### src/rtl/ss_bundle_block.sv
// ss_bundle_block
// Bundling stage for sparse block-coded hypervectors. Each segment of a
// hypervector normally has exactly one set bit. This block adds accepted
// vectors into per-bit saturating counters. On finalize it thins the bundle
// back to a sparse vector by taking the argmax inside every segment.
//
// Optional feature: define SS_BUNDLE_ONEHOT_CHECK_EN to add the err_onehot
// output. It is a sticky flag that is set when an accepted vector has a
// segment whose popcount is not exactly one.
//
// Ports:
//   clk          rising-edge clock
//   arst_n_in    asynchronous active-low reset
//   hv_in        bound hypervector to accumulate
//   in_valid     hv_in valid this cycle
//   in_ready     high only while accumulating (ACCUM)
//   finalize     request thinning of the current bundle
//   busy         high while scanning or completing (SCAN, DONE)
//   done         one-cycle pulse; hv_out carries the new result
//   hv_out       thinned bundle with one set bit per segment, held until next done
//   num_bundled  vectors accepted since the last done, saturating
//   err_onehot   (optional) sticky non-one-hot segment flag
module ss_bundle_block #(
  parameter int LENGTH_VECTOR  = 32,
  parameter int SEGMENT_LENGTH = 8,
  parameter int COUNT_WIDTH    = 4
) (
  input  logic                     clk,
  input  logic                     arst_n_in,
  input  logic [LENGTH_VECTOR-1:0] hv_in,
  input  logic                     in_valid,
  output logic                     in_ready,
  input  logic                     finalize,
  output logic                     busy,
  output logic                     done,
  output logic [LENGTH_VECTOR-1:0] hv_out,
`ifdef SS_BUNDLE_ONEHOT_CHECK_EN
  output logic                     err_onehot,
`endif
  output logic [COUNT_WIDTH-1:0]   num_bundled
);

  localparam int NUM_SEGMENTS = LENGTH_VECTOR / SEGMENT_LENGTH;
  localparam int IDX_W        = (SEGMENT_LENGTH > 1) ? $clog2(SEGMENT_LENGTH) : 1;
  localparam logic [COUNT_WIDTH-1:0] CNT_MAX  = '1;
  localparam logic [IDX_W-1:0]       IDX_LAST = IDX_W'(SEGMENT_LENGTH - 1);

  typedef enum logic [1:0] {ACCUM, SCAN, DONE} state_t;

  state_t                 state;
  logic [COUNT_WIDTH-1:0] counters [LENGTH_VECTOR];
  logic [COUNT_WIDTH-1:0] max_val  [NUM_SEGMENTS];
  logic [IDX_W-1:0]       arg      [NUM_SEGMENTS];
  logic [IDX_W-1:0]       scan_idx;

  logic [COUNT_WIDTH-1:0] cur_cnt  [NUM_SEGMENTS];
  logic [COUNT_WIDTH-1:0] next_max [NUM_SEGMENTS];
  logic [IDX_W-1:0]       next_arg [NUM_SEGMENTS];
  logic [LENGTH_VECTOR-1:0] next_hv;

  assign in_ready = (state == ACCUM);
  assign busy     = (state != ACCUM);

  // Per-segment argmax step for the current scan position. A strict compare
  // keeps the earliest maximum, so ties and all-zero segments resolve to the
  // lowest index. next_hv is the one-hot encoding of the updated args. On the
  // last scan cycle it already includes the final position, so the result can
  // be registered together with done.
  always_comb begin
    next_hv = '0;
    for (int s = 0; s < NUM_SEGMENTS; s++) begin
      cur_cnt[s] = '0;
      for (int j = 0; j < SEGMENT_LENGTH; j++) begin
        if (scan_idx == IDX_W'(j)) begin
          cur_cnt[s] = counters[s*SEGMENT_LENGTH + j];
        end
      end
      next_max[s] = max_val[s];
      next_arg[s] = arg[s];
      if (cur_cnt[s] > max_val[s]) begin
        next_max[s] = cur_cnt[s];
        next_arg[s] = scan_idx;
      end
      for (int j = 0; j < SEGMENT_LENGTH; j++) begin
        next_hv[s*SEGMENT_LENGTH + j] = (next_arg[s] == IDX_W'(j));
      end
    end
  end

`ifdef SS_BUNDLE_ONEHOT_CHECK_EN
  logic hv_in_bad;

  // Flags any segment of the incoming vector that is not exactly one-hot.
  always_comb begin
    hv_in_bad = 1'b0;
    for (int s = 0; s < NUM_SEGMENTS; s++) begin
      if ($countones(hv_in[s*SEGMENT_LENGTH +: SEGMENT_LENGTH]) != 1) begin
        hv_in_bad = 1'b1;
      end
    end
  end
`endif

  // Main control. In ACCUM, accepted vectors bump the saturating counters.
  // SCAN walks one position per cycle across all segments in parallel, then
  // registers the thinned vector and raises done on entry to DONE. DONE clears
  // the bundle so the next accumulation starts from empty.
  always_ff @(posedge clk or negedge arst_n_in) begin
    if (!arst_n_in) begin
      state       <= ACCUM;
      scan_idx    <= '0;
      done        <= 1'b0;
      hv_out      <= '0;
      num_bundled <= '0;
      for (int i = 0; i < LENGTH_VECTOR; i++) counters[i] <= '0;
      for (int s = 0; s < NUM_SEGMENTS; s++) begin
        max_val[s] <= '0;
        arg[s]     <= '0;
      end
`ifdef SS_BUNDLE_ONEHOT_CHECK_EN
      err_onehot  <= 1'b0;
`endif
    end else begin
      done <= 1'b0;
      case (state)
        ACCUM: begin
          if (in_valid) begin
            for (int i = 0; i < LENGTH_VECTOR; i++) begin
              if (hv_in[i] && (counters[i] != CNT_MAX)) begin
                counters[i] <= counters[i] + 1'b1;
              end
            end
            if (num_bundled != CNT_MAX) begin
              num_bundled <= num_bundled + 1'b1;
            end
`ifdef SS_BUNDLE_ONEHOT_CHECK_EN
            if (hv_in_bad) err_onehot <= 1'b1;
`endif
          end
          if (finalize) begin
            state    <= SCAN;
            scan_idx <= '0;
          end
        end
        SCAN: begin
          for (int s = 0; s < NUM_SEGMENTS; s++) begin
            max_val[s] <= next_max[s];
            arg[s]     <= next_arg[s];
          end
          if (scan_idx == IDX_LAST) begin
            hv_out <= next_hv;
            done   <= 1'b1;
            state  <= DONE;
          end else begin
            scan_idx <= scan_idx + 1'b1;
          end
        end
        DONE: begin
          scan_idx    <= '0;
          num_bundled <= '0;
          for (int i = 0; i < LENGTH_VECTOR; i++) counters[i] <= '0;
          for (int s = 0; s < NUM_SEGMENTS; s++) begin
            max_val[s] <= '0;
            arg[s]     <= '0;
          end
`ifdef SS_BUNDLE_ONEHOT_CHECK_EN
          err_onehot  <= 1'b0;
`endif
          state <= ACCUM;
        end
        default: state <= ACCUM;
      endcase
    end
  end

endmodule
### config.mk
export PLATFORM = ihp-sg13g2
export DESIGN_NAME = ss_bundle_block
export DESIGN_NICKNAME = d
export VERILOG_FILES = /design/src/rtl/ss_bundle_block.sv
export SDC_FILE = /design/constraint.sdc
export NUM_CORES = 1
export LEC_CHECK = 0
export BUFFER_PORTS_ARGS = -buffer_cell sg13g2_buf_4
export CELL_PAD_IN_SITES_DETAIL_PLACEMENT = 1
export CELL_PAD_IN_SITES_GLOBAL_PLACEMENT = 2
export CORE_MARGIN = 20
export CORE_UTILIZATION = 41
export DETAILED_ROUTE_END_ITERATION = 7
export PLACE_DENSITY = 0.85
export SETUP_SLACK_MARGIN = 0.3
export SYNTH_ARGS = -nofsm -noshare
export SYNTH_HDL_FRONTEND = slang
export SYNTH_SLANG_ARGS = --single-unit
### constraint.sdc
create_clock -name clk -period 2 [get_ports clk]
set_clock_uncertainty 0.1 [all_clocks]
set_input_delay 0.5 -clock clk [delete_from_list [all_inputs] [get_ports clk]]
set_output_delay 0.5 -clock clk [all_outputs]
set_load 0.005 [all_outputs]
==> results of run 1 <==
power groups by stage:
| stage | logic, W | clock network [W] | registers [W] |
|---|---|---|---|
| floorplan | 0.00556 | 0 | 0.00833 |
| global placement | 0.00632 | 0 | 0.00908 |
| detailed placement | 0.00659 | 0 | 0.00912 |
| CTS | 0.00733 | 0.00365 | 0.00911 |
| global route | 0.00864 | 0.00381 | 0.00931 |
| finish | 0.00787 | 0.00361 | 0.00910 |
state kept, by name, summed over array words and instances (netlist names):
| name | count |
|---|---|
| done | 1 |
| hv_out | 32 |
| arg | 12 |
| scan_idx | 3 |
| max_val | 16 |
| counters | 128 |
| num_bundled | 4 |
| state | 2 |
worst paths after layout:
| check | from | end |
|---|---|---|
| max reg2reg | scan_idx[0] | arg[10] |
| max | scan_idx[0] | arg[10] |
| min in group asynchronous | arst_n_in | counters[99] |
| max in group asynchronous | arst_n_in | counters[117] |
| min reg2reg | hv_out[16] | hv_out[16] |
| min | hv_out[16] | hv_out[16] |
layer usage:
layer	vias to the layer above	global-route usage
Metal2	4497	0.212
Metal3	175	0.134
Metal5	-	0
Metal1	4982	-
Metal4	0	0.00200
metrics by stage:
| stage | total power [W] | TNS (ns) | cells | cell area [um^2] | hold slack [ns] |
|---|---|---|---|---|---|
| 2_1_floorplan | 0.0139 | 0 | 1278 | 20600 | 0.166 |
| 3_3_place_gp | 0.0154 | 0 | 1383 | 21600 | 0.176 |
| 3_5_place_dp | 0.0157 | -0.0368 | 1383 | 21600 | 0.179 |
| 4_1_cts | 0.0201 | 0 | 1470 | 23700 | 0.187 |
| 5_1_grt | 0.0218 | -0.0141 | 1483 | 24000 | 0.197 |
| 6_report | 0.0206 | 0 | 1483 | 24000 | 0.181 |
critical path: cells and delay by family (launching register included):
family | cells | cell delay [ns]
DFF | 1 | 0.21
buffers and inverters | 5 | 0.45
muxes | 2 | 0.39
and+or+nand+nor | 5 | 0.62
final cells by class:
type / count / area, um^2 / share of cell area
clock buffer: 49 / 1500 / 0.0628
clock inverter: 6 / 32.7 / 0.00136
inverter: 44 / 245 / 0.0102
multi-input combinational: 912 / 9440 / 0.394
sequential: 198 / 9700 / 0.405
timing repair buffer: 274 / 3040 / 0.127
synth_stat cells (4+ instances only):
master    count
a21o_1        8
a21oi_1      89
a221oi_1      8
a22oi_1      10
and2_1       21
and3_1        6
and4_1        8
buf_1        99
buf_16        4
buf_4         5
buf_8        13
dfrbpq_1    198
inv_1        42
mux2_1       42
mux4_1       19
nand2_1     151
nand2b_1     15
nand3_1      81
nand3b_1     15
nand4_1      50
nor2_1      129
nor2b_1      13
nor3_1       26
o21ai_1     140
or2_1        14
xnor2_1      16
xor2_1       32
cell families after synthesis:
logic type      after synthesis  synth area share
mux                          63            0.0741
flops                       198             0.471
compound gates              256             0.117
xor+xnor                     48            0.0338
buf+inv                     168            0.0753
simple gates                545             0.228
repair_timing:
item / 4_1_cts / 5_1_grt
gates resized for setup: 56 / 27
cloned: 0 / 0
endpoints found under the setup margin: 58 / 82
setup buffers: 32 / 13
pin swaps: 41 / 25
hold endpoints to repair: 0 / 0
==> impl_metrics.env, run 1 <==
export IMPL_syn_inst=1278
export IMPL_layout_common_cells="dfrbpq_1 (196), nand2_1 (147), buf_1 (147), o21ai_1 (140), nor2_1 (124)"
export IMPL_overflow=0
export IMPL_maxCapViolCount=0
export IMPL_grt_pass1_vias=10200
export IMPL_fmaxAchievable_ghz=0.529
export IMPL_critPathMaxStageDelay_ns=0.24
export IMPL_regToRegSetupSlack_ns=0.11
export IMPL_swShare=0.308
export IMPL_final_core_util=0.489
export IMPL_setup_viol=0
export IMPL_rows=58
export IMPL_slew_viol_final=0
export IMPL_top_layer_used="Metal4"
export IMPL_drive_above_1_share=0.146
export IMPL_worst_slew_pin_slew_ns=0.387
export IMPL_pwr_share_seq=0.442
export IMPL_powerDensity_nw_per_um2=859
export IMPL_wl_um=44900
export IMPL_cts_tree="built"
export IMPL_irDropWorstVdd_mv=16.1
export IMPL_hpwl_um=33600
export IMPL_relSlewSlack=0.846
export IMPL_cp_max_fo=8
export IMPL_final_common_cell="dfrbpq_1"
export IMPL_setup_ws_ns=0.110
export IMPL_ys_flop_type="dfrbpq_1"
export IMPL_via_count=9654
export IMPL_taps=0
export IMPL_drv_fanout=1
export IMPL_crit_path_cell_trace="buf_8 > buf_16 > buf_1 > nand2b_1 > mux4_1 > and3_2 > nor4_1 > or4_1 > buf_1 > buf_8 > mux2_1 > nand2_1"
export IMPL_grt_max_degree=17
export IMPL_clkSinkCount=198
export IMPL_viasPerCell=6.51
export IMPL_initial_utilization=0.420
export IMPL_power_frac_clock=0.176
export IMPL_internal_power_w=0.0142
export IMPL_place_gp_congestion=0.481
export IMPL_top_level_ports=75
export IMPL_syn_area_um2=20600
export IMPL_post_route_period_util=0.945
export IMPL_syn2layout_area_growth_pct=16.4
export IMPL_ys_types=39
export IMPL_rsz0062_at_grt="true"
export IMPL_ys_seq_elements=198
export IMPL_chipWidth_um=264
export IMPL_metal2Wirelength_um=24200
export IMPL_io_buffer_count=74
export IMPL_failed_checks="max-fanout violations"
export IMPL_layout_nets=1515
export IMPL_dieArea_um2=69700
export IMPL_num_fill_cells=3269
export IMPL_htree_levels=5
export IMPL_reg2reg_depth=12
export IMPL_syn_num_nets=1314
export IMPL_place_ws_ns=-0.0225
export IMPL_p_leak_nw=1590
export IMPL_grt_pass1_wl_um=70500
export IMPL_ys_warn_count=1
export IMPL_clk_pin_slew_ns=0.03
export IMPL_diodes=0
export IMPL_antenna_found_initial=0
export IMPL_cp_start_kind="register"
export IMPL_clk_latency_ns=0.38
export IMPL_fp_dieH_um=264
export IMPL_combPwrFrac=0.382
export IMPL_clk_path_buf_depth=3
export IMPL_cp_end_kind="register"
export IMPL_period_minus_slack_ns=1.89
export IMPL_firstDrtPassIters=5
export IMPL_ys_top_cells_by_area="dfrbpq_1 (47%), o21ai_1 (6.2%), nand2_1 (5.3%)"
export IMPL_clock_root_buffer="buf_8"
export IMPL_holdBufCountCts=0
export IMPL_ant_nets=0
export IMPL_holdPathStages=2
export IMPL_status="complete, but fails checks"
export IMPL_grt_usage=0.0848
export IMPL_coreArea_um2=49000
export IMPL_route_metal3_wl_um=19700
export IMPL_hold_path_class="register to register"
export IMPL_cp_data_arrival_time_ns=2.05
export IMPL_metal4_length_um=1080
export IMPL_cpMaxStageDelayCell="mux4_1"
export IMPL_worst_ep_required_time_ns=2.16
export IMPL_wl_per_cell_um=30.3
export IMPL_yosysSeqAreaShare=0.471
export IMPL_synth_area_per_cell_um2=16.1
export IMPL_switchingPower_w=0.00635
export IMPL_drt_iter0_drc=387
export IMPL_drc_errors=0
export IMPL_crit_type="register to register"
export IMPL_cts_buffers=49
export IMPL_synth_top_area_frac=0.471
export IMPL_synth_largest_area_cell="dfrbpq_1"
export IMPL_hold_viol=0
Note: power is estimated with default switching activity, not from simulation.
==> inputs of run 2 (changes only) <==
- ABC_CLOCK_PERIOD_IN_PS: unset -> 2000
- BUFFER_PORTS_ARGS: -buffer_cell sg13g2_buf_4 -> unset
- CORE_UTILIZATION: 41 -> 43
- DONT_BUFFER_PORTS: unset -> 1
- PLACE_DENSITY: 0.85 -> 0.86
- SKIP_CTS_REPAIR_TIMING: unset -> 1
==> run 2 against run 1 <==
Compared with the run above: the run still ends with max-fanout violations unresolved; clock power about the same; total power decreased by 5.4%; combinational power decreased by 15%; non-clock buffer count decreased by 140; worst setup slack got worse by 0.032 ns; design area decreased by 7.4%; count of clock-buffer cells in the layout unchanged; sequential share of layout area increased by 3.2 points; flip-flop and latch count unchanged; cell count decreased by 9.4%.
==> impl_metrics.env, run 2 (synthesis results as in run 1) <==
export IMPL_status="complete, but fails checks"
export IMPL_failed_checks="max-fanout violations"
export IMPL_combPwrFrac=0.342
export IMPL_cp_max_fo=7
export IMPL_worst_slew_pin_slew_ns=0.450
export IMPL_grt_usage=0.0842
export IMPL_regArea_um2=9700
export IMPL_grt_pass1_vias=9496
export IMPL_clock_root_buffer="buf_8"
export IMPL_cts_tree="built"
export IMPL_rows=57
export IMPL_worst_ep_required_time_ns=2.16
export IMPL_pwr_share_seq=0.471
export IMPL_largest_register="counters"
export IMPL_dp_cells=1272
export IMPL_chipWidth_um=259
export IMPL_crit_path_cell_trace="buf_2 > mux2_1 > mux4_1 > a221oi_1 > nor4_1 > or4_1 > nor2_2 > nand2b_2 > o21ai_1"
export IMPL_firstDrtPassIters=4
export IMPL_regToRegSetupSlack_ns=0.08
export IMPL_hpwl_um=31400
export IMPL_drv_fanout=1
export IMPL_viasPerCell=6.80
export IMPL_crit_type="register to register"
export IMPL_fp_dieH_um=259
export IMPL_fmaxAchievable_ghz=0.520
export IMPL_clk_latency_ns=0.39
export IMPL_fin_cells=1343
export IMPL_p_leak_nw=1570
export IMPL_diodes=0
export IMPL_final_core_util=0.472
export IMPL_power_frac_clock=0.187
export IMPL_relSlewSlack=0.821
export IMPL_cts_buffers=49
export IMPL_finalPower_w=0.0195
export IMPL_switchingPower_w=0.00605
export IMPL_clkSinkCount=198
export IMPL_cp_start_kind="register"
export IMPL_overflow=0
export IMPL_swShare=0.310
export IMPL_crit_buf_inv=1
export IMPL_layout_nets=1375
export IMPL_initial_utilization=0.438
export IMPL_dieArea_um2=67000
export IMPL_critPathMaxStageDelay_ns=0.31
export IMPL_grt_pass1_wl_um=66200
export IMPL_clk_pin_slew_ns=0.03
export IMPL_hold_viol=0
export IMPL_htree_levels=5
export IMPL_cp_end_kind="register"
export IMPL_cpMaxStageDelayCell="or4_1"
export IMPL_rsz0062_at_grt="true"
export IMPL_num_fill_cells=3143
export IMPL_antenna_found_initial=0
export IMPL_setup_viol=0
export IMPL_clk_path_buf_depth=3
export IMPL_io_buffer_count=0
export IMPL_period_minus_slack_ns=1.92
export IMPL_reg2reg_depth=9
export IMPL_path_delay_family="simple AND/OR/NAND/NOR gates"
export IMPL_wl_um=43200
export IMPL_maxCapViolCount=0
export IMPL_hold_path_class="primary input to async pin"
export IMPL_drt_iter0_drc=415
export IMPL_cp_data_arrival_time_ns=2.08
export IMPL_drc_errors=0
export IMPL_drive_above_1_share=0.0908
export IMPL_grt_max_degree=199
export IMPL_r2r_start="scan_idx[2]"
export IMPL_place_gp_congestion=0.483
export IMPL_internal_power_w=0.0134
export IMPL_syn2layout_area_growth_pct=7.80
export IMPL_coreArea_um2=47100
export IMPL_ant_nets=0
export IMPL_layout_common_cells="dfrbpq_1 (196), nand2_1 (148), o21ai_1 (140), nor2_1 (127), buf_1 (97)"
export IMPL_top_level_ports=75
export IMPL_final_common_cell="dfrbpq_1"
export IMPL_slew_viol_final=0
export IMPL_largest_register_ffs=128
export IMPL_irDropWorstVdd_mv=16.4
export IMPL_biggestRegsByFlops="counters x128, hv_out x32, max_val x16"
export IMPL_fin_hold_ws_ns=0.148
export IMPL_reg2reg_to="hv_out[2]"
export IMPL_wl_per_cell_um=32.2
export IMPL_powerDensity_nw_per_um2=878
export IMPL_taps=0
export IMPL_post_route_period_util=0.961
export IMPL_via_count=9130
export IMPL_multi_input_area_um2=9410
run 2: layout make-up:
type | instances | area share
Sequential cell | 198 | 0.437
Inverter | 44 | 0.0111
Timing Repair Buffer | 134 | 0.0583
Clock inverter | 6 | 0.00147
Multi-Input combinational cell | 912 | 0.424
Clock buffer | 49 | 0.0678
run 2: routing by layer:
| metal | wire [um] | global-route usage | vias to the layer above |
|---|---|---|---|
| Metal5 | 0 | 0 | - |
| Metal1 | - | - | 4695 |
| Metal2 | 23300 | 0.210 | 4318 |
| Metal4 | 803 | 0 | 0 |
| Metal3 | 19100 | 0.134 | 117 |
run 2: worst max-delay path by stage:
stage	startpoint	to	cells after the start
floorplan	in_valid	counters[109]	8
global placement	scan_idx[2]	hv_out[21]	11
detailed placement	scan_idx[2]	hv_out[19]	12
CTS	scan_idx[2]	hv_out[19]	12
global route	scan_idx[0]	hv_out[4]	10
finish	scan_idx[2]	hv_out[2]	9
run 2: through the flow:
stage	TNS [ns]	cell area, um^2	setup WS (ns)
3_3_place_gp	0	20300	0.0984
5_1_grt	0	22200	0.0345
2_1_floorplan	0	20600	0.265
3_5_place_dp	-1.07	20300	-0.120
4_1_cts	-1.36	21800	-0.132
6_report	0	22200	0.0774
run 2: power groups by stage:
stage	Clock [W]	Sequential, W	Combinational, W
global route	0.00387	0.00939	0.00735
floorplan	0	0.00833	0.00556
CTS	0.00367	0.00919	0.00617
finish	0.00364	0.00918	0.00666
global placement	0	0.00920	0.00590
detailed placement	0	0.00922	0.00614
==> inputs of run 3 (changes only) <==
- CORE_ASPECT_RATIO: unset -> 1.2
==> run 3 against run 2 <==
Compared with the run above: the run still ends with max-fanout violations unresolved; critical path depth rose by 3; worst setup slack improved by 0.075 ns; fmax rose by 4.1%; count of clock-buffer cells in the layout did not move; flip-flop and latch count did not move; sequential share of layout area fell by 0.54 points; design area rose by 1.3%; die area rose by 0.11%; non-clock buffer count rose by 15; clock power barely moved; critical endpoint is now hv_out[28]; largest cell class unchanged; largest power group unchanged.
==> impl_metrics.env, run 3 (synthesis results as in run 1) <==
export IMPL_num_fill_cells=3117
export IMPL_relSlewSlack=0.830
export IMPL_syn2layout_area_growth_pct=9.17
export IMPL_grt_pass1_wl_um=67300
export IMPL_layout_nets=1390
export IMPL_grt_pass1_vias=9428
export IMPL_via_count=9242
export IMPL_initial_utilization=0.441
export IMPL_cp_max_fo=7
export IMPL_cp_start_kind="register"
export IMPL_largest_register_ffs=128
export IMPL_ant_nets=0
export IMPL_cts_tree="built"
export IMPL_fp_dieH_um=280
export IMPL_taps=0
export IMPL_largest_register="counters"
export IMPL_diodes=0
export IMPL_clk_path_buf_depth=3
export IMPL_hold_path_class="primary input to async pin"
export IMPL_finalPower_w=0.0200
export IMPL_grt_max_degree=199
export IMPL_antenna_found_initial=0
export IMPL_status="complete, but fails checks"
export IMPL_placed_cell_area_um2=20300
export IMPL_metal2Wirelength_um=24200
export IMPL_grt_usage=0.0849
export IMPL_irDropWorstVdd_mv=16.7
export IMPL_layout_common_cells="dfrbpq_1 (195), nand2_1 (149), o21ai_1 (140), nor2_1 (126), buf_1 (104)"
export IMPL_route_metal3_wl_um=18300
export IMPL_drive_above_1_share=0.0943
export IMPL_drc_errors=0
export IMPL_p_leak_nw=1530
export IMPL_clk_pin_slew_ns=0.03
export IMPL_slew_viol_final=0
export IMPL_setup_viol=0
export IMPL_rows=62
export IMPL_fin_area_um2=22500
export IMPL_maxCapViolCount=0
export IMPL_fin_cells=1358
export IMPL_powerDensity_nw_per_um2=892
export IMPL_period_minus_slack_ns=1.85
export IMPL_cts_buffers=49
export IMPL_drt_iter0_drc=443
export IMPL_final_common_cell="dfrbpq_1"
export IMPL_coreArea_um2=46700
export IMPL_io_buffer_count=0
export IMPL_htree_levels=5
export IMPL_clkSinkCount=198
export IMPL_finalSetupTns_ns=0
export IMPL_rsz0062_at_grt="true"
export IMPL_hold_viol=0
export IMPL_dp_cells=1267
export IMPL_wl_per_cell_um=32.1
export IMPL_clk_latency_ns=0.39
export IMPL_overflow=0
export IMPL_biggestRegsByFlops="counters x128, hv_out x32, max_val x16"
export IMPL_crit_type="register to register"
export IMPL_clock_root_buffer="buf_8"
export IMPL_wl_um=43500
export IMPL_worst_ep_required_time_ns=2.15
export IMPL_cp_data_arrival_time_ns=2.00
export IMPL_drv_fanout=1
export IMPL_top_level_ports=75
export IMPL_dieArea_um2=67100
export IMPL_fmaxAchievable_ghz=0.541
export IMPL_place_gp_congestion=0.492
export IMPL_firstDrtPassIters=4
export IMPL_hpwl_um=31300
export IMPL_failed_checks="max-fanout violations"
export IMPL_worst_slew_pin_slew_ns=0.427
export IMPL_chipWidth_um=240
export IMPL_post_route_period_util=0.924
export IMPL_viasPerCell=6.81
export IMPL_metal4_length_um=945
export IMPL_cp_end_kind="register"
## run 3: layout make-up
type | count | area, um^2 | share of cell area
Clock buffer | 49 | 1500 | 0.0669
Multi-Input combinational cell | 912 | 9400 | 0.418
Clock inverter | 6 | 32.7 | 0.00145
Timing Repair Buffer | 149 | 1580 | 0.0704
Sequential cell | 198 | 9710 | 0.432
Inverter | 44 | 250 | 0.0111
## run 3: path summary, 6_finish.rpt
path | startpoint | endpoint | slack (ns) | cells after the start
min in group clk | hv_in[18] | counters[52] | 0.14 | 2
setup / recovery | scan_idx[2] | hv_out[28] | 0.15 | 12
setup reg to reg | scan_idx[2] | hv_out[28] | 0.15 | 12
hold / removal | arst_n_in | num_bundled[2] | 0.13 | 0
max in group asynchronous | arst_n_in | counters[86] | 1.32 | 0
hold reg to reg | max_val[12] | max_val[12] | 0.19 | 2
## run 3: routing by layer
metal	global-route usage	share of wire
Metal2	0.222	0.56
Metal5	0	0
Metal3	0.128	0.42
Metal4	0.000327	0.022
## run 3: through the flow
stage / setup WS, ns / hold slack, ns / utilization
2_1_floorplan: 0.265 / 0.166 / -
3_3_place_gp: 0.0654 / 0.183 / 0.434
3_5_place_dp: 0.00700 / 0.182 / 0.434
4_1_cts: 0.0370 / 0.0993 / 0.467
5_1_grt: 0.0327 / 0.0459 / 0.482
6_report: 0.152 / 0.130 / 0.482
## run 3: power breakdown
part           switching [W]  internal, W  total [W]
logic                0.00349      0.00374    0.00723
registers            0.00140      0.00775    0.00915
clock network        0.00128      0.00239    0.00367
total                0.00617       0.0139     0.0200
## run 3: worst max-delay path, cell delays in order, from the launching register on
cell      delay, ns
dfrbpq_2       0.22
buf_8          0.10
buf_4          0.12
mux2_1         0.17
mux4_1         0.25
nand2b_1       0.14
nand2b_1       0.06
nor3_1         0.04
o21ai_1        0.11
buf_4          0.16
nand2b_2       0.08
buf_4          0.09
o21ai_1        0.08
